## src/rtl/wb_pkg.sv

```systemverilog
// Shared types and constants for the register-file write-port controller.
package wb_pkg;

    localparam int DATA_W   = 32;
    localparam int ADDR_W   = 5;
    localparam int NUM_REGS = 32;

    typedef struct packed {
        logic [ADDR_W-1:0] rd;
        logic [DATA_W-1:0] data;
    } wb_entry_t;

    typedef enum logic [1:0] {
        SRC_NONE,
        SRC_ALU,
        SRC_FIFO,
        SRC_LSU
    } wb_src_t;

    function automatic logic [NUM_REGS-1:0] reg_mask(input logic [ADDR_W-1:0] r);
        reg_mask    = '0;
        reg_mask[r] = 1'b1;
    endfunction

endpackage

```

## src/rtl/wb_fifo.sv

```systemverilog
// In-order buffer for LSU write-back entries that lost arbitration.
module wb_fifo
    import wb_pkg::*;
#(
    parameter int DEPTH = 4,
    localparam int PTR_W = $clog2(DEPTH),
    localparam int CNT_W = PTR_W + 1
) (
    input  logic             CLK,
    input  logic             RESET_N,
    input  logic             push,
    input  wb_entry_t        push_entry,
    input  logic             pop,
    output wb_entry_t        head,
    output logic             full,
    output logic             empty,
    output logic [CNT_W-1:0] count
);

    wb_entry_t        mem [DEPTH];
    logic [PTR_W-1:0] wr_ptr;
    logic [PTR_W-1:0] rd_ptr;
    logic             do_push;
    logic             do_pop;

    assign full    = (count == CNT_W'(DEPTH));
    assign empty   = (count == '0);
    assign do_push = push && !full;
    assign do_pop  = pop && !empty;
    assign head    = mem[rd_ptr];

    // Storage needs no reset; validity is tracked entirely by the pointers and count.
    always_ff @(posedge CLK) begin
        if (do_push) begin
            mem[wr_ptr] <= push_entry;
        end
    end

    always_ff @(posedge CLK or negedge RESET_N) begin
        if (!RESET_N) begin
            wr_ptr <= '0;
            rd_ptr <= '0;
            count  <= '0;
        end else begin
            if (do_push) begin
                wr_ptr <= wr_ptr + 1'b1;
            end
            if (do_pop) begin
                rd_ptr <= rd_ptr + 1'b1;
            end
            case ({do_push, do_pop})
                2'b10:   count <= count + 1'b1;
                2'b01:   count <= count - 1'b1;
                default: count <= count;
            endcase
        end
    end

endmodule

```

## src/rtl/wb_write_port_ctrl.sv

```systemverilog
// Arbitrates ALU and LSU results onto the single register-file write port,
// tracks outstanding loads and produces read-stage stall/forward indications.
module wb_write_port_ctrl
    import wb_pkg::*;
#(
    parameter int FIFO_DEPTH = 4,
    localparam int CNT_W = $clog2(FIFO_DEPTH) + 1
) (
    input  logic                CLK,
    input  logic                RESET_N,
    input  logic                ALU_VALID,
    input  logic [ADDR_W-1:0]   ALU_RD,
    input  logic [DATA_W-1:0]   ALU_DATA,
    input  logic                LSU_VALID,
    input  logic [ADDR_W-1:0]   LSU_RD,
    input  logic [DATA_W-1:0]   LSU_DATA,
    output logic                LSU_READY,
    input  logic                ISSUE_VALID,
    input  logic [ADDR_W-1:0]   ISSUE_RD,
    output logic                ISSUE_STALL,
    input  logic [ADDR_W-1:0]   RS1,
    input  logic [ADDR_W-1:0]   RS2,
    output logic                RS_STALL,
    output logic                FWD1_HIT,
    output logic                FWD2_HIT,
    output logic                WB_WE,
    output logic [ADDR_W-1:0]   WB_REG,
    output logic [DATA_W-1:0]   WB_DATA,
    output logic [NUM_REGS-1:0] PENDING,
    output logic [CNT_W-1:0]    FIFO_COUNT
);

    wb_src_t             wb_src;
    wb_entry_t           fifo_head;
    wb_entry_t           lsu_entry;
    logic                fifo_full;
    logic                fifo_empty;
    logic                fifo_push;
    logic                fifo_pop;
    logic                alu_sel;
    logic                lsu_take;
    logic [NUM_REGS-1:0] set_mask;
    logic [NUM_REGS-1:0] clr_mask;

    assign lsu_entry = '{rd: LSU_RD, data: LSU_DATA};
    assign LSU_READY = !fifo_full;
    assign alu_sel   = ALU_VALID && (ALU_RD != '0);
    // Loads to x0 are still handshaken so the LSU can retire them, but go nowhere.
    assign lsu_take  = LSU_VALID && LSU_READY && (LSU_RD != '0);

    wb_fifo #(
        .DEPTH (FIFO_DEPTH)
    ) u_fifo (
        .CLK        (CLK),
        .RESET_N    (RESET_N),
        .push       (fifo_push),
        .push_entry (lsu_entry),
        .pop        (fifo_pop),
        .head       (fifo_head),
        .full       (fifo_full),
        .empty      (fifo_empty),
        .count      (FIFO_COUNT)
    );

    always_comb begin
        wb_src   = SRC_NONE;
        clr_mask = '0;
        set_mask = '0;
        if (alu_sel) begin
            wb_src = SRC_ALU;
        end else if (!fifo_empty) begin
            wb_src = SRC_FIFO;
        end else if (lsu_take) begin
            wb_src = SRC_LSU;
        end
        fifo_push = lsu_take && (wb_src != SRC_LSU);
        fifo_pop  = (wb_src == SRC_FIFO);
        if (wb_src == SRC_FIFO) begin
            clr_mask = reg_mask(fifo_head.rd);
        end else if (wb_src == SRC_LSU) begin
            clr_mask = reg_mask(LSU_RD);
        end
        if (ISSUE_VALID && (ISSUE_RD != '0)) begin
            set_mask = reg_mask(ISSUE_RD);
        end
    end

    always_ff @(posedge CLK or negedge RESET_N) begin
        if (!RESET_N) begin
            WB_WE   <= 1'b0;
            WB_REG  <= '0;
            WB_DATA <= '0;
            PENDING <= '0;
        end else begin
            case (wb_src)
                SRC_ALU: begin
                    WB_WE   <= 1'b1;
                    WB_REG  <= ALU_RD;
                    WB_DATA <= ALU_DATA;
                end
                SRC_FIFO: begin
                    WB_WE   <= 1'b1;
                    WB_REG  <= fifo_head.rd;
                    WB_DATA <= fifo_head.data;
                end
                SRC_LSU: begin
                    WB_WE   <= 1'b1;
                    WB_REG  <= LSU_RD;
                    WB_DATA <= LSU_DATA;
                end
                default: begin
                    WB_WE   <= 1'b0;
                end
            endcase
            // A new issue to the same register outranks the retiring load.
            PENDING <= (PENDING & ~clr_mask) | set_mask;
        end
    end

    assign ISSUE_STALL = PENDING[ISSUE_RD];
    assign FWD1_HIT    = WB_WE && (WB_REG == RS1) && (RS1 != '0);
    assign FWD2_HIT    = WB_WE && (WB_REG == RS2) && (RS2 != '0);
    assign RS_STALL    = ((RS1 != '0) && PENDING[RS1] && !FWD1_HIT) ||
                         ((RS2 != '0) && PENDING[RS2] && !FWD2_HIT);

endmodule

```

## config.mk

```make
export PLATFORM = asap7
export DESIGN_NAME = wb_write_port_ctrl
export DESIGN_NICKNAME = d
export VERILOG_FILES = /design/src/rtl/wb_pkg.sv /design/src/rtl/wb_fifo.sv /design/src/rtl/wb_write_port_ctrl.sv
export SDC_FILE = /design/constraint.sdc
export NUM_CORES = 1
export LEC_CHECK = 0
export BUFFER_PORTS_ARGS = -buffer_cell BUFx2_ASAP7_75t_R
export CAP_MARGIN = 15
export CELL_PAD_IN_SITES_DETAIL_PLACEMENT = 1
export CELL_PAD_IN_SITES_GLOBAL_PLACEMENT = 1
export CORE_MARGIN = 3
export CORE_UTILIZATION = 51
export CORNER = BC
export CTS_BUF_LIST = BUFx8_ASAP7_75t_R
export CTS_CLUSTER_DIAMETER = 10
export DETAILED_ROUTE_END_ITERATION = 8
export GPL_TIMING_DRIVEN = 0
export HOLD_SLACK_MARGIN = 2.0
export PLACE_DENSITY_LB_ADDON = 0.12
export SYNTH_ARGS = -nofsm -noshare
export SYNTH_HDL_FRONTEND = slang
export SYNTH_SLANG_ARGS = --single-unit
```

## constraint.sdc

```tcl
# times in ps, capacitances in fF
create_clock -name CLK -period 490 [get_ports CLK]
set_clock_uncertainty 15 [all_clocks]
set_input_delay 49 -clock CLK [delete_from_list [all_inputs] [get_ports CLK]]
set_output_delay 49 -clock CLK [all_outputs]
set_load 2 [all_outputs]
```

==> summary.txt <==
Floorplan
  • Die Y: between 20 and 30 um
  • Die Area: 630 um2
  • Die span in x: about 25 um
  • # rows: 69
  • Core Region: 355 um2
  • Ports: 172
  • Initial Util: 52.4%

Critical path
  • Crit end category: primary output
  • Worst Path Class, Setup: flip-flop to primary output
  • Critical-path top delay cell: DFFASRHQNx1
  • Startpoint class of the critical path: flip-flop
  • Worst Path Buf+Inv: 1
  • CP max FO: 5
  • RR Endpoint: PENDING[24]
  • Crit path arrival time: approximately 260 ps
  • Worst Reg2Reg Path Length in Cells: 8
  • Worst EP required: roughly 430 ps
  • Critical R2R Launch: u_fifo.rd_ptr[1]
  • R2R Setup Slk: 234 ps
  • Top delay family on crit path: compound AO/OA/AOI/OAI gates
  • Worst path max stage delay: 62 ps
  • Most Frequent Cell on Critical Path: OA21x2
  • Worst setup path start: PENDING[11]
  • Crit-path cells: NAND2x1 > OA211x2 > OA21x2 > OA21x2 > OA33x2 > AO22x1 > BUFx2

Timing
  • Final Cycle Share: 65.8%
  • Hold Fails Final Rpt: 0
  • Finish-stage setup viols: 0
  • Final WS setup: 168 ps
  • RSZ-0062 raised after global routing: false
  • Final TNS setup: 0 ps
  • Max_slew headroom: 82.6%
  • Final min period: 322 ps
  • Final Max Slew Viols: 0
  • Max Freq: 3100 MHz
  • Least-Margin Pin Slew: 55.5 ps

Synth
  • Synthesized-area fraction occupied by adder cells: 0%
  • Main synth FF type: DFFHQNx1
  • Simple logic cell fraction of the synthesized area: 23.2%
  • Cells after synthesis: 1,475
  • Compound-Gate Fraction of Synth Area: 26.5%
  • Unique masters post-synth: 42
  • Syn Area/Cell: 0.126 um2
  • Register area share after synthesis: about two fifths
  • FFs w/ async S/R, synth: 34.2%
  • Synth warn: 1
  • Largest family of logic cells by synthesized area: compound AO/OA/AOI/OAI gates
  • Post-synthesis xor/xnor area fraction: 1.04%
  • Synthesis-stage register bit count: 225
  • Mapped cell area: 186 um2

Global routing
  • Most Crowded Layer GR: M2
  • First-pass GRT wire length: 8710 um
  • GRT Total Usage: 10.8%
  • Vias in the first global route: 14,600
  • Grt M4 use: 3.41%
  • M3 Usage GRT: between 20% and 30%
  • Global routing usage on M2: approximately a quarter
  • Largest net degree at the start of global routing: 78
  • GRT Residual Overflow: 0

Layout
  • Share of cells above drive strength 1: 39.8%
  • Post-Layout Cell Count: 2,043
  • Nets@finish: 1,979
  • Multi-input gate area: 94.4 um2
  • Fillers: around 2,800
  • Layout area overhead: 19.5%
  • Antenna fix cells: 0
  • Sequential Area: around 72 um2

Min path
  • Worst Hold Launch: LSU_DATA[25]
  • WHS Endpoint: u_fifo.mem[0][25]
  • Hold path cells: 3
  • Worst Hold Class: primary input to flip-flop

Power and ir drop
  • Flop pwr share: 35.5%
  • PD cells: between 20,000 and 25,000 mW/mm2
  • Psw: 0.00169 W
  • Clk pwr share: about an eighth
  • VDD IR-drop max: slightly below 6 mV
  • Logic gate share of total power: 52.1%
  • Tot Pwr: roughly 0.0045 W
  • Leakage: 129 nW
  • Internal: ~0.0028 W
  • Net Sw Frac: 37.5%

Drt
  • Wl on M2: 2120 um
  • # DRC: 0
  • Final wirelength: between 5000 and 6000 um
  • DR iter-0 viols: between 400 and 500
  • DR vias/cell: 7.68
  • Via count: ~16,000
  • M4 routed WL: 704 um
  • Routed M3 length: 2950 um
  • Antenna Nets Post-Route: 0
  • Initial DRT Pass Iterations: 4
  • Wire per inst: 2.92 um

Run
  • Total of max-cap violations: 0

CTS
  • Post-cts resize count: 0
  • CTS root buffer: BUFx8
  • Number of clock buffers inserted by TritonCTS: 28
  • Post-CTS setup buffers: 0
  • CTS tree: built
  • H-tree level count: 1
  • Max clock buf depth: 3
  • Worst-path clk slew: 15 ps
  • Cts hold-fix bufs: around 140
  • Clock sink total: around 230
  • Insertion delay of the later-clocked pin in the worst-skew pair: around 64 ps

Place
  • GP Congestion: between 0.6 and 0.7
  • Post-detail-place hpwl: 4330 um
  • Cells after DPL: 1,848
  • Port buffer count: 159
  • Post-placement setup slack: 201 ps

Outcome
  • Status: completed
[Yosys cell counts (all sizes together), types with 2 or more instances]
master	count	area (um2)
XNOR2	5	0.802
BUF	110	11.6
AO221	3	0.437
OAI21	8	0.933
OR3	79	6.94
AND4	8	0.831
OA21	38	3.88
XOR2	7	1.12
INV	173	7.60
OR5	4	0.467
AND3	35	3.09
AOI21	6	0.700
NAND2	132	11.5
OA211	135	15.7
OAI22	4	0.583
NOR2	161	14.1
OR2	10	0.875
AO32	12	1.40
AND2	47	4.23
AOI221	12	2.45
AO22	2	0.262
AO21	244	22.2
DFFHQN	148	43.2
OR4	4	0.408
AND5	5	0.583
DFFASRHQN	77	29.2
[layer usage]
layer / vias to the layer above / share of wire (%)
M1: 5737 / -
M2: 8677 / 36
M3: 1128 / 50
M4: 147 / 12
M5: 0 / 3.1
M6: 0 / 0
M7: - / 0
[registers in the layout, indices dropped and copies added (netlist names)]
register       flops
u_fifo.count       3
WB_REG             5
WB_DATA           32
WB_WE              1
PENDING           32
u_fifo.mem       148
u_fifo.rd_ptr      2
u_fifo.wr_ptr      2
[worst max path at each step]
stage	to	cells after the start
2_1_floorplan	RS_STALL	7
3_3_place_gp	RS_STALL	8
3_5_place_dp	RS_STALL	8
4_1_cts	RS_STALL	7
5_1_grt	RS_STALL	7
6_report	RS_STALL	7
[through the flow]
stage               hold slack (ps)  instance area [um2]  utilization [%]
CTS                            2.01                  221             62.3
global route                   2.63                  222             62.6
detailed placement             31.4                  205             57.7
global placement               30.8                  205             57.7
floorplan                      17.1                  189                -
finish                         4.02                  222             62.6
[kinds of logic (layout without fill, tap and decap cells)]
kind of cell	count (synthesis)	in the layout
compound gates	468	468
xor+xnor	12	12
buf+inv	283	637
flops	225	225
other cells	1	77
simple gates	486	486
[power by group through the flow]
stage	clock (W)	combinational [W]	sequential, W
floorplan	0	0.00188	0.00157
detailed placement	0	0.00228	0.00162
CTS	0.000551	0.00233	0.00160
global placement	0	0.00226	0.00161
global route	0.000575	0.00244	0.00162
finish	0.000554	0.00235	0.00160
[tightest hold or removal path, stage by stage]
cell and delay [ps]:
BUFx2 11, BUFx2 15, AO21x2 18
[cell usage in the layout, fill, tap and decap left out, types with 3 or more instances in the layout]
cell type,n
BUFx2,370
TIEHIx1,77
BUFx6f,8
INVx1,188
AO21x1,183
NOR2x1,161
AOI21x1,6
DFFASRHQNx1,77
AND4x1,7
XOR2x2,7
OR2x2,10
OAI22x1,4
AND2x2,45
OR4x1,4
OA211x2,135
AO21x2,61
OR5x1,4
XNOR2x2,5
AND5x1,5
AOI221x1,12
OR3x1,77
OA21x2,38
OAI21x1,8
DFFHQNx1,148
BUFx12f,14
AND3x1,33
BUFx8,30
AO221x1,3
AO32x1,12
BUFx3,19
NAND2x1,132
[cell type report]
class | instances | share of cell area, %
Buffer | 110 | 5.21
Clock buffer | 30 | 2.36
Clock inverter | 20 | 0.472
Inverter | 173 | 3.42
Multi-Input combinational cell | 966 | 42.5
Sequential cell | 225 | 32.6
Tap cell | 138 | 1.81
Tie cell | 77 | 1.52
Timing Repair Buffer | 304 | 10.2
(Power assumes the default switching activity.)
